===== src/rtl/can_error_frame_gen.sv =====
// CAN error frame generator: drives the active/passive error flag, waits out
// flag superposition, then sends the error delimiter and intermission. Form
// errors in the delimiter and long dominant runs are reported on extra_error
// so the error counter can apply the fault-confinement penalties.
module can_error_frame_gen #(
  parameter int FLAG_BITS         = 6,
  parameter int DELIM_BITS        = 8,
  parameter int INTERMISSION_BITS = 3,
  parameter int MAX_DOMINANT      = 8
) (
  input  logic clock,
  input  logic reset_n,
  input  logic enable,
  input  logic bit_tick,
  input  logic rx_bit,
  input  logic error_detected,
  input  logic error_passive,
  input  logic bus_off,
  output logic tx_bit,
  output logic busy,
  output logic flag_active,
  output logic frame_done,
  output logic extra_error
);

  localparam logic [3:0] FLAG_LAST  = 4'(FLAG_BITS - 1);
  localparam logic [3:0] DELIM_LAST = 4'(DELIM_BITS - 1);
  localparam logic [3:0] INTER_END  = 4'(INTERMISSION_BITS);
  localparam logic [3:0] DOM_LIMIT  = 4'(MAX_DOMINANT);

  typedef enum logic [2:0] {
    IDLE,
    FLAG,
    WAIT_REC,
    DELIM,
    INTER
  } state_t;

  state_t     state, state_next;
  logic [3:0] cnt, cnt_next;
  logic [3:0] dom_cnt, dom_cnt_next;
  logic       pending, pending_next;
  logic       flag_level, flag_level_next;
  logic       tx_next, busy_next, flag_active_next;
  logic       done_next, extra_next;

  // Next-state and next-output logic; every output is registered from these.
  always_comb begin
    state_next      = state;
    cnt_next        = cnt;
    dom_cnt_next    = dom_cnt;
    pending_next    = pending;
    flag_level_next = flag_level;
    tx_next         = tx_bit;
    done_next       = 1'b0;
    extra_next      = 1'b0;

    if (!enable || bus_off) begin
      state_next      = IDLE;
      cnt_next        = 4'd0;
      dom_cnt_next    = 4'd0;
      pending_next    = 1'b0;
      flag_level_next = 1'b0;
      tx_next         = 1'b1;
    end else begin
      case (state)
        IDLE: begin
          tx_next = 1'b1;
          if (bit_tick && (pending || error_detected)) begin
            state_next      = FLAG;
            pending_next    = 1'b0;
            flag_level_next = error_passive;
            tx_next         = error_passive;
            cnt_next        = 4'd0;
          end else if (error_detected) begin
            pending_next = 1'b1;
          end
        end

        FLAG: begin
          tx_next = flag_level;
          if (bit_tick) begin
            if (cnt == FLAG_LAST) begin
              state_next   = WAIT_REC;
              tx_next      = 1'b1;
              dom_cnt_next = 4'd0;
            end else begin
              cnt_next = cnt + 4'd1;
            end
          end
        end

        WAIT_REC: begin
          tx_next = 1'b1;
          if (bit_tick) begin
            if (rx_bit) begin
              // The first recessive bit is already delimiter bit 1.
              if (DELIM_LAST == 4'd0) begin
                state_next = INTER;
                cnt_next   = 4'd0;
              end else begin
                state_next = DELIM;
                cnt_next   = 4'd1;
              end
            end else if (dom_cnt + 4'd1 == DOM_LIMIT) begin
              extra_next   = 1'b1;
              dom_cnt_next = 4'd0;
            end else begin
              dom_cnt_next = dom_cnt + 4'd1;
            end
          end
        end

        DELIM: begin
          tx_next = 1'b1;
          if (bit_tick) begin
            if (rx_bit) begin
              if (cnt == DELIM_LAST) begin
                state_next = INTER;
                cnt_next   = 4'd0;
              end else begin
                cnt_next = cnt + 4'd1;
              end
            end else begin
              // Dominant bit inside the delimiter is a form error: new flag.
              extra_next      = 1'b1;
              state_next      = FLAG;
              cnt_next        = 4'd0;
              flag_level_next = error_passive;
              tx_next         = error_passive;
            end
          end
        end

        INTER: begin
          tx_next = 1'b1;
          if (bit_tick) begin
            if (!rx_bit || (cnt + 4'd1 == INTER_END)) begin
              state_next = IDLE;
              cnt_next   = 4'd0;
              done_next  = 1'b1;
            end else begin
              cnt_next = cnt + 4'd1;
            end
          end
        end

        default: begin
          state_next = IDLE;
          cnt_next   = 4'd0;
          tx_next    = 1'b1;
        end
      endcase
    end

    busy_next        = (state_next != IDLE);
    flag_active_next = (state_next == FLAG);
  end

  // State and output registers with asynchronous active-low reset.
  always_ff @(posedge clock or negedge reset_n) begin
    if (!reset_n) begin
      state       <= IDLE;
      cnt         <= 4'd0;
      dom_cnt     <= 4'd0;
      pending     <= 1'b0;
      flag_level  <= 1'b0;
      tx_bit      <= 1'b1;
      busy        <= 1'b0;
      flag_active <= 1'b0;
      frame_done  <= 1'b0;
      extra_error <= 1'b0;
    end else begin
      state       <= state_next;
      cnt         <= cnt_next;
      dom_cnt     <= dom_cnt_next;
      pending     <= pending_next;
      flag_level  <= flag_level_next;
      tx_bit      <= tx_next;
      busy        <= busy_next;
      flag_active <= flag_active_next;
      frame_done  <= done_next;
      extra_error <= extra_next;
    end
  end

endmodule


===== config.mk =====
export PLATFORM = asap7
export DESIGN_NAME = can_error_frame_gen
export DESIGN_NICKNAME = d
export VERILOG_FILES = /design/src/rtl/can_error_frame_gen.sv
export SDC_FILE = /design/constraint.sdc
export NUM_CORES = 1
export LEC_CHECK = 0
export BUFFER_PORTS_ARGS = -buffer_cell BUFx2_ASAP7_75t_R
export CORE_UTILIZATION = 53
export CORNER = BC
export CTS_CLUSTER_SIZE = 12
export DETAILED_ROUTE_END_ITERATION = 10
export HOLD_SLACK_MARGIN = 6.0
export PLACE_DENSITY_LB_ADDON = 0.05
export SETUP_SLACK_MARGIN = 50.0
export SLEW_MARGIN = 10
export SYNTH_ARGS = -nofsm -noshare
export SYNTH_HDL_FRONTEND = slang
export SYNTH_SLANG_ARGS = --single-unit

===== constraint.sdc =====
# times in ps, capacitances in fF
create_clock -name clock -period 190 [get_ports clock]
set_input_delay 47.5 -clock clock [delete_from_list [all_inputs] [get_ports clock]]
set_output_delay 47.5 -clock clock [all_outputs]
set_load 5 [all_outputs]

# Yosys cells after proc, flatten, opt, wreduce, memory -nomap -nowiden
# Cells that the tools add are included.
word_totals:
  ff_bits: 18
op_classes:
  n_reduce_logical: 16
  n_addsub: 2
  muxes: 58
  eq_ne: 19
op_table:
  columns: ["op", "count"]
  rows:
  - ["$mux 4", 17]
  - ["$mux 3", 11]
  - ["$ne 3x3->1 const B", 10]
  - ["$mux 1", 24]
  - ["$pmux 4 s5", 1]
  - ["$pmux 3 s5", 1]
  - ["$reduce_bool 3->1", 4]
  - ["$add 4x1->4 const B", 2]
  - ["$eq 4x3->1 const B", 2]
  - ["$pmux 4 s2", 1]
  - ["$reduce_and 7->1", 1]
  - ["$eq 3x1->1 const B", 2]
  - ["$eq 3x2->1 const B", 2]
  - ["$reduce_and 5->1", 1]
  - ["$eq 4x2->1 const B", 1]
  - ["$eq 4x4->1 const B", 1]
  - ["$pmux 1 s2", 2]
  - ["$reduce_and 4->1", 1]
  - ["$eq 3x3->1 const B", 1]
  - ["$logic_not 3->1", 1]
  - ["$logic_or 1x1->1", 3]
  - ["$pmux 1 s3", 1]
  - ["$logic_not 1->1", 2]
  - ["$reduce_and 2->1", 1]
  - ["other kinds (2)", 2]

# Logic depth before layout (Yosys ltp)
# Gate-level depths: netlist of the first run.
logic_depth:
  ltp_word: 8
  depth_mapped: 7
  depth_no_buf: 6

# Least setup slack after synthesis of the first run
# OpenSTA, ideal clock, no wires.
synth_timing:
  path_type: "register to register"
  start: "reg state[0]"
  end: "reg cnt[1]"
  n_path_buf: 1
  slack_ps: -7.3
  stages_incl_launch_ff: 8
  t_arrival_ps: 182.3
  period_less_slack_ps: 197.3
  cell_sequence: "DFFASRHQNx1 BUFx6f AND2x4 AO32x1 AO222x2 OA21x2 OR4x1 OAI21x1"
synth_via:
  elab_chain_cells: 3
synth_rtl:
  columns: ["element", "line", "text"]
  rows:
  - ["start: declaration", "39", "state_t state, state_next;"]
  - ["start signal: assignment", "174", "state <= state_next;"]
  - ["$eq 3x1->1, or another cell as far along", "66", "case (state)"]
  - ["$ne 3x3->1 (no line) or $pmux 4 s5 (tied branches)", null, null]
  - ["$reduce_and 7->1 (no line) or $mux 4 (tied branches)", null, null]
  - ["end signal: assignment", "175", "cnt <= cnt_next;"]
  - ["end: declaration", "40", "logic [3:0] cnt, cnt_next;"]
# Several ways; a longest one is shown, not always the timed one.
# A chain may end at the register's enable or synchronous reset.

# Final worst setup path of the first run
# Ends and elaborated chain as after synthesis.

==> impl_metrics.csv, run 1 <==
group,metric,value,unit
status,status,"complete, but fails checks",
status,violations,"negative setup slack",
routing,drt_iter0_markers,25,
setup_path,crit_slowest_cell,"DFFASRHQNx1",
synth,synth_area_per_cell,0.1291,um2
worst_hold_path,hold_class,"input pin to async pin",
power,intPower,0.0001550,W
cts,holdBufCountCts,0,
synth,synth.distinct_cells,33,
routing,wl_per_cell,1.525,um
synth,netlist_instances,139,
power,netSwitchingPower,0.00007949,W
setup_path,path_delay_family,"compound AO/OA/AOI/OAI gates",
placement,place_ws,-0.4435,ps
floorplan,io_pins,13,
floorplan,die-area,61.14,um2
floorplan,die_y,7.819,um
layout,antenna_cells,0,
cts,cts_max_level,1,
setup_path,crit_buf_inv,0,
synth,synthTopCellsByCount,"20 x INVx1, 18 x DFFASRHQNx1, 11 x NAND2x1, 10 x AND2x2",
setup_path,start_kind,"flop",
routing,wirelength,360,um
timing,worst_slew_pin_slew,59.29,ps
power,swShare,0.3390,
routing,ant_nets,0,
setup_path,endpoint_kind,"flop",
synth,synth_area_leaders,"DFFASRHQNx1 38%, NAND2x1 5.4%, AND2x2 4.9%",
synth,synthSimpleGateAreaFrac,0.2616,
cts,clk_pin_slew,23,ps
synth,synth-warning-count,1,
synth,async_reset_ff_frac,1.000,
cts,cts_sinks,18,
power,worst_ir_drop_vdd,7.019,mV
synth,synth_comb_area_leader,"simple AND/OR/NAND/NOR gates",
routing,drc,0,
synth,seq_area_frac_synth,0.3802,
synth,syn-cell-area,17.95,um2
routing,routed_via_density,6.119,
timing,finalCritPeriodShare,1.022,
layout,fin_area,23.72,um2
routing,routed-wl-m3,183,um
placement,place_area,22.13,um2
timing,finalClockSkew,2.246,ps
synth,synth_ff_type,"DFFASRHQNx1",
synth,synth_fa_ha_area_frac,0,
floorplan,core,32.76,um2
power,finalPower,0.0002345,W
power,power_frac_seq,0.370,
setup_path,crit_fanout,4,
timing,post-route-min-period,194.2,ps
global_routing,track_usage,0.07967,
routing,m2_length,140,um
global_routing,grt_overflow,0,
setup_path,max_stage_delay,55,ps
global_routing,grt_pass1_wl,613,um
synth,post-synth-top-count-cell,"INVx1",
synth,ys_ff_latch,18,
floorplan,rows,21,
timing,slew_headroom,0.8147,
power,comb_power_share,0.242,
synth,synth_xor_xnor_area_share,0.008936,
global_routing,grt_max_degree,19,
global_routing,grt_pass1_vias,1352,
power,powerDensity,9885,nW/um2
timing,hold_violations,0,
cts,cts_made_buffers,3,
power,leakage,14.68,nW
cts,root_buffer,"BUFx2",
timing,maxSlewViolCount,0,
floorplan,dieWidth,7.819,um
layout,syn2layout_area_growth,32.17,%
job,max-cap-violations,0,
routing,drt_pass1_iterations,3,
cts,clkLatencyLatePin,34,ps
timing,layout_setup_ws,-4.185,ps
timing,rsz0062_at_grt,"true",
power,clockPowerShare,0.388,
synth,yosysTopAreaCell,"DFFASRHQNx1",
setup_path,path_class,"flop to flop",
setup_path,crit_arrival,216,ps
synth,yosysTopAreaCellShare,0.3802,
cts,cts_tree,"built",
setup_path,path_cells,"AND2x4 -> AO32x1 -> AO222x2 -> OA21x2 -> OR4x1 -> OAI21x1",
placement,port_buffers,12,
cts,cts_max_path_buffers,2,
routing,detailroute.wirelength.m4,32,um
layout,finalNetCount,203,
floorplan,start_util,0.5478,
timing,max_freq,5150,MHz
setup_path,required,212,ps
synth,synth_compound_area_frac,0.2478,
placement,dp_hpwl,279.2,um
placement,place_congestion,0.5094,
timing,finalSetupViolCount,3,
routing,via_count,1444,
layout,layout-drive-gt1-share,0.4175,
stage by stage:
| stage | TNS (ps) | util | hold WS (ps) | std cells |
|---|---|---|---|---|
| floorplan | -2.940 | - | 21.71 | 156 |
| global placement | 0 | 0.6756 | 37.23 | 223 |
| detailed placement | -0.4435 | 0.6756 | 38.12 | 223 |
| CTS | -9.056 | 0.7143 | 17.78 | 233 |
| global route | -23.63 | 0.7241 | 17.24 | 236 |
| finish | -9.559 | 0.7241 | 17.67 | 236 |
registers in the layout (all words and copies together), names as in the netlist:
register and flops:
extra_error 1, flag_level 1, busy 1, state 3, dom_cnt 4, tx_bit 1
cnt 4, flag_active 1, frame_done 1, pending 1
kinds of logic (layout without fill, tap and decap cells):
kind of cell    Yosys count  after routing
simple gates             51             51
xor+xnor                  1              1
compound gates           38             38
buf+inv                  30             68
other cells               1             18
flops                    18             18
layout make-up:
| type | instances | area, um2 |
|---|---|---|
| Clock buffer | 4 | 0.3937 |
| Fill cell | 172 | 9.040 |
| Inverter | 23 | 1.108 |
| Multi-Input combinational cell | 90 | 9.667 |
| Sequential cell | 18 | 6.823 |
| Tap cell | 42 | 1.225 |
| Tie cell | 18 | 0.7873 |
| Timing Repair Buffer | 41 | 3.718 |
power groups by stage:
stage	Combinational, W	Sequential, W	Clock, W
after global placement	0.0000523	0.0000895	0
after floorplan	0.0000358	0.0000887	0
after detailed placement	0.0000527	0.0000896	0
after global routing	0.0000591	0.0000868	0.0000945
after CTS	0.0000550	0.0000867	0.0000914
final	0.0000567	0.0000867	0.0000910
final timing paths:
kind	cells past startpoint	endpoint	slack, ps	start
min in group clock	2	flag_level$_DFFE_PN0P_	34	error_passive
min reg2reg	1	dom_cnt[3]$_DFFE_PN0P_	38	dom_cnt[3]$_DFFE_PN0P_
max in group asynchronous	1	tx_bit$_DFF_PN1_	140	reset_n
max	6	cnt[1]$_DFFE_PN0P_	-4	state[0]$_DFF_PN0_
min	1	dom_cnt[1]$_DFFE_PN0P_	18	reset_n
max reg2reg	6	cnt[1]$_DFFE_PN0P_	-4	state[0]$_DFF_PN0_
repair_timing:
item                                    4_1_cts  5_1_grt
gates cloned                                  0        0
setup buffers                                 6        3
pin swaps                                    16        7
endpoints found under the setup margin       23       23
gates resized for setup                      13        1
metal layers:
layer / up-vias / GRT usage / share of wire
M1: 563 / - / -
M2: 791 / 0.1847 / 0.39
M3: 84 / 0.1627 / 0.51
M4: 6 / 0.02153 / 0.089
M5: 0 / 0.02089 / 0.0083
M6: 0 / 0 / 0
M7: - / 0 / 0
cell usage in the layout (no fill, tap or decap), types with 2 or more instances in the layout:
cell | synthesis | layout
AOI21x1 | 5 | 5
AND2x4 | 1 | 3
AO21x1 | 8 | 8
AND2x2 | 10 | 8
AND4x1 | 3 | 2
AND3x1 | 6 | 4
AND4x2 | 1 | 2
OAI22x1 | 2 | 2
BUFx3 | 1 | 30
NAND2x1 | 11 | 11
INVx3 | 1 | 3
OA211x2 | 3 | 3
AND3x4 | 0 | 2
TIEHIx1 | 1 | 18
OR3x1 | 8 | 8
AO32x1 | 3 | 3
OA21x2 | 7 | 7
AO221x1 | 2 | 2
OR2x2 | 3 | 3
DFFASRHQNx1 | 18 | 18
BUFx2 | 3 | 10
BUFx6f | 2 | 4
INVx1 | 20 | 19
AOI22x1 | 2 | 2
OAI21x1 | 4 | 4
NOR2x1 | 5 | 5
(Power assumes the default switching activity.)
==> run 2: changes to the inputs <==
clock period = 174 ps   (was 190 ps; I/O delays follow)
==> run 2 against run 1 <==
  * The flow still finishes with violations (negative setup slack)
  * First-iteration DRC count shrank 100%
  * Combinational power grew 22%
  * Final cell count grew 4.2%
  * Sequential power grew 9.2%
  * Critical endpoint is now busy$_DFF_PN0_
  * Clock skew grew 0.24 ps
  * Sequential cell count is the same
  * Highest routed layer unchanged
  * Via count grew 5.8%
==> impl_metrics.csv, run 2 (synthesis gave the netlist of run 1 again) <==
group,metric,value,unit
routing,drt_iter0_markers,0,
floorplan,die_y,7.819,um
timing,layout_setup_ws,-14.94,ps
routing,drt_pass1_iterations,1,
layout,final_common_cell,"BUFx3",
floorplan,io_pins,13,
layout,antenna_cells,0,
placement,place_ws,-14.55,ps
worst_hold_path,hold_class,"input pin to async pin",
cts,cts_tree,"built",
setup_path,rr_worst_depth,7,
job,max-cap-violations,0,
routing,drc,0,
cts,cts_sinks,18,
layout,fin_area,24.83,um2
power,finalPower,0.0002336,W
global_routing,grt_pass1_wl,610,um
setup_path,crit_fanout,3,
global_routing,track_usage,0.07933,
timing,finalCritPeriodShare,1.086,
timing,hold_ws,13.81,ps
timing,finalClockSkew,2.485,ps
setup_path,rrSetupSlack,-15,ps
layout,layout_common_cells,"35 x BUFx3, 19 x INVx1, 18 x DFFASRHQNx1, 18 x TIEHIx1, 11 x NAND2x1",
cts,clk_pin_slew,22,ps
timing,max_freq,5293,MHz
setup_path,crit_slowest_cell,"DFFASRHQNx1",
routing,ant_nets,0,
cts,cts_max_path_buffers,2,
setup_path,crit_arrival,221,ps
setup_path,path_class,"flop to flop",
power,powerDensity,9408,nW/um2
power,intPower,0.0001496,W
floorplan,die-area,61.14,um2
setup_path,worstReg2RegEnd,"busy$_DFF_PN0_",
timing,hold_violations,0,
layout,layout-drive-gt1-share,0.4461,
floorplan,start_util,0.5478,
cts,cts_made_buffers,3,
placement,place_congestion,0.4928,
cts,cts_max_level,1,
placement,place_area,23.15,um2
setup_path,required,206,ps
routing,via_count,1528,
power,worst_ir_drop_vdd,7.954,mV
routing,routed_via_density,6.211,
timing,worst_slew_pin_slew,60.27,ps
timing,maxSlewViolCount,0,
routing,wirelength,363,um
power,swShare,0.3596,
setup_path,path_cells,"BUFx3 -> BUFx6f -> AND3x1 -> OA211x2 -> AO21x1 -> OA21x2 -> OR3x1",
status,violations,"negative setup slack",
timing,rsz0062_at_grt,"true",
floorplan,dieWidth,7.819,um
timing,finalSetupViolCount,12,
power,clockPowerShare,0.298,
timing,slew_headroom,0.8117,
layout,top_regs,"cnt x4, dom_cnt x4, state x3",
global_routing,grt_max_degree,19,
floorplan,core,32.76,um2
timing,post-route-min-period,188.9,ps
setup_path,max_stage_delay,53,ps
power,power_frac_seq,0.405,
setup_path,start_kind,"flop",
layout,syn2layout_area_growth,38.34,%
power,leakage,16.48,nW
setup_path,critPathLaunch,"state[0]$_DFF_PN0_",
routing,wl_per_cell,1.476,um
floorplan,rows,21,
status,status,"complete, but fails checks",
setup_path,r2r_start,"state[0]$_DFF_PN0_",
power,netSwitchingPower,0.00008401,W
setup_path,endpoint_kind,"flop",
power,comb_power_share,0.297,
cts,clkLatencyLatePin,33,ps
placement,dp_hpwl,292.8,um
global_routing,grt_overflow,0,
cts,root_buffer,"BUFx2",
global_routing,grt_pass1_vias,1389,
layout,finalNetCount,214,
placement,port_buffers,12,
setup_path,endpoint,"busy$_DFF_PN0_",
==> run 2: per-stage QoR <==
| step | cells | utilization | TNS (ps) |
|---|---|---|---|
| CTS | 245 | 0.7517 | -94.49 |
| detailed placement | 234 | 0.7067 | -61.42 |
| global placement | 234 | 0.7067 | -48.95 |
| floorplan | 156 | - | -45.08 |
| finish | 246 | 0.7579 | -116.5 |
| global route | 246 | 0.7579 | -154.2 |
==> run 2: repair_timing <==
item | in CTS | in global routing
endpoints found under the setup margin | 23 | 23
pin swaps | 17 | 7
setup buffers | 8 | 1
hold buffers | 0 | 0
gates resized for setup | 19 | 2
==> run 2: routing by layer <==
metal | global-route usage | wire length, um
M7 | 0 | 0
M6 | 0 | 0
M5 | 0.01801 | 6
M4 | 0.02292 | 35
M3 | 0.1734 | 189
M2 | 0.1716 | 132
==> run 2: power by group through the flow <==
stage,Sequential (W),Combinational [W],Clock [W]
2_1_floorplan,0.0000968,0.0000391,0
3_3_place_gp,0.0000978,0.0000615,0
3_5_place_dp,0.0000978,0.0000620,0
4_1_cts,0.0000947,0.0000676,0.0000707
5_1_grt,0.0000947,0.0000720,0.0000747
6_report,0.0000947,0.0000693,0.0000696
==> run 2: final cells by class <==
| cell class | instances | area, um2 |
|---|---|---|
| clock buffers | 3 | 0.2187 |
| fillers | 173 | 7.932 |
| inverters | 23 | 1.079 |
| multi-input cells | 90 | 9.667 |
| flip-flops and latches | 18 | 6.823 |
| well taps | 42 | 1.225 |
| tie cells | 18 | 0.7873 |
| repair buffers | 52 | 5.030 |
==> run 2: how the worst min path moves through the flow <==
stage	slack, ps	start	end
finish	14	reset_n	dom_cnt[1]$_DFFE_PN0P_
global route	13	reset_n	dom_cnt[1]$_DFFE_PN0P_
CTS	14	reset_n	dom_cnt[1]$_DFFE_PN0P_
detailed placement	38	dom_cnt[3]$_DFFE_PN0P_	dom_cnt[3]$_DFFE_PN0P_
global placement	37	dom_cnt[3]$_DFFE_PN0P_	dom_cnt[3]$_DFFE_PN0P_
floorplan	18	reset_n	tx_bit$_DFF_PN1_
==> run 2: critical path, delay by kind of cell (launching register included) <==
kind	cells	cell delay (ps)
AOI/OAI and AO/OA	3	69
buffers and inverters	2	33
DFF	1	53
and+or+nand+nor	2	32
==> run 3: changes to the inputs <==
SKIP_CTS_REPAIR_TIMING = 1   (was not set)
SLEW_MARGIN = not set   (was 10)
==> run 3 against run 2 <==
  * The run still ends with negative setup slack unresolved
  * Sequential cell count unchanged
  * Total power is 1.2% lower
  * Die area stayed put
  * Largest cell class unchanged
==> impl_metrics.csv, run 3 (synthesis gave the netlist of run 1 again) <==
group,metric,value,unit
cts,cts_sinks,18,
timing,fin_tns_setup,-116.8,ps
job,max-cap-violations,0,
setup_path,start_kind,"flop",
setup_path,crit_buf_inv,0,
routing,drt_iter0_markers,17,
cts,cts_max_path_buffers,2,
setup_path,crit_arrival,211,ps
floorplan,die_y,7.819,um
global_routing,grt_max_degree,19,
status,violations,"negative setup slack",
global_routing,track_usage,0.07701,
routing,wirelength,352,um
setup_path,max_stage_delay,53,ps
layout,layout-drive-gt1-share,0.4356,
global_routing,grt_overflow,0,
routing,via_count,1449,
layout,fillers,175,
routing,drc,0,
layout,final_common_cell,"BUFx3",
layout,layout_common_cells,"36 x BUFx3, 20 x INVx1, 18 x DFFASRHQNx1, 18 x TIEHIx1, 11 x NAND2x1",
timing,max_freq,5233,MHz
floorplan,die-area,61.14,um2
layout,top_regs,"cnt x4, dom_cnt x4, state x3",
setup_path,crit_fanout,3,
layout,antenna_cells,0,
cts,cts_tree,"built",
floorplan,core,32.76,um2
power,finalPower,0.0002308,W
placement,place_area,23.15,um2
timing,finalCritPeriodShare,1.098,
setup_path,path_delay_family,"compound AO/OA/AOI/OAI gates",
timing,maxSlewViolCount,0,
power,worst_ir_drop_vdd,7.891,mV
setup_path,required,194,ps
placement,place_congestion,0.4928,
cts,cts_max_level,1,
status,status,"complete, but fails checks",
layout,fin_area,24.48,um2
timing,slew_headroom,0.8149,
routing,routed_via_density,5.939,
global_routing,grt_pass1_vias,1349,
floorplan,dieWidth,7.819,um
timing,rsz0062_at_grt,"true",
routing,ant_nets,0,
routing,drt_pass1_iterations,2,
floorplan,rows,21,
setup_path,path_class,"flop to flop",
setup_path,crit_slowest_cell,"DFFASRHQNx1",
floorplan,io_pins,13,
global_routing,grt_pass1_wl,591,um
cts,clk_pin_slew,21,ps
power,powerDensity,9430,nW/um2
timing,hold_ws,14.17,ps
layout,finalNetCount,212,
placement,port_buffers,12,
power,leakage,15.78,nW
setup_path,path_cells,"AND2x4 -> AO32x1 -> AO222x2 -> OA21x2 -> OR4x1 -> OAI21x1",
cts,cts_made_buffers,3,
timing,finalSetupViolCount,11,
placement,dp_hpwl,292.8,um
timing,finalClockSkew,2.303,ps
routing,wl_per_cell,1.443,um
layout,syn2layout_area_growth,36.39,%
floorplan,start_util,0.5478,
timing,post-route-min-period,191.1,ps
setup_path,endpoint_kind,"flop",
cts,root_buffer,"BUFx2",
timing,hold_violations,0,
timing,worst_slew_pin_slew,59.22,ps
timing,layout_setup_ws,-17.10,ps
worst_hold_path,hold_class,"input pin to async pin",
cts,clkLatencyLatePin,33,ps
==> run 3: cell count changes in the layout (fill, tap and decap cells not counted), sizes merged <==
cell / delta
BUF: -2
==> run 3: area by class of cell <==
class	count	area, um2	area share
multi-input cells	90	9.667	0.3949
clock buffers	3	0.2187	0.008934
well taps	42	1.225	0.05003
tie cells	18	0.7873	0.03216
repair buffers	50	4.680	0.1912
inverters	23	1.079	0.04407
flip-flops and latches	18	6.823	0.2787
==> run 3: worst paths after layout <==
kind | slack (ps) | to | startpoint | depth (start not counted)
setup / recovery | -17 | cnt[1]$_DFFE_PN0P_ | state[0]$_DFF_PN0_ | 6
hold / removal | 14 | dom_cnt[1]$_DFFE_PN0P_ | reset_n | 1
setup reg to reg | -17 | cnt[1]$_DFFE_PN0P_ | state[0]$_DFF_PN0_ | 6
hold reg to reg | 38 | dom_cnt[3]$_DFFE_PN0P_ | dom_cnt[3]$_DFFE_PN0P_ | 1
max in group asynchronous | 127 | tx_bit$_DFF_PN1_ | reset_n | 1
min in group clock | 31 | flag_level$_DFFE_PN0P_ | error_passive | 2
==> run 3: routing by layer <==
layer  share of wire  wire length, um  global-route usage
M3              0.51              181              0.1660
M5             0.017                6             0.01801
M2              0.38              133              0.1684
M6                 0                0                   0
M4             0.088               31             0.02292
M7                 0                0                   0
==> run 3: per-stage QoR <==
step / utilization / setup slack, ps / std cells
floorplan: - / -18.94 / 156
global placement: 0.7067 / -12.43 / 234
detailed placement: 0.7067 / -14.55 / 234
CTS: 0.7134 / -18.47 / 237
global route: 0.7472 / -20.80 / 244
finish: 0.7472 / -17.10 / 244
==> run 3: power breakdown <==
group	switching [W]	total (W)	internal, W
sequential	0.00000188	0.0000947	0.0000928
combinational	0.0000356	0.0000673	0.0000317
clock	0.0000452	0.0000688	0.0000236
total	0.0000827	0.000231	0.000148
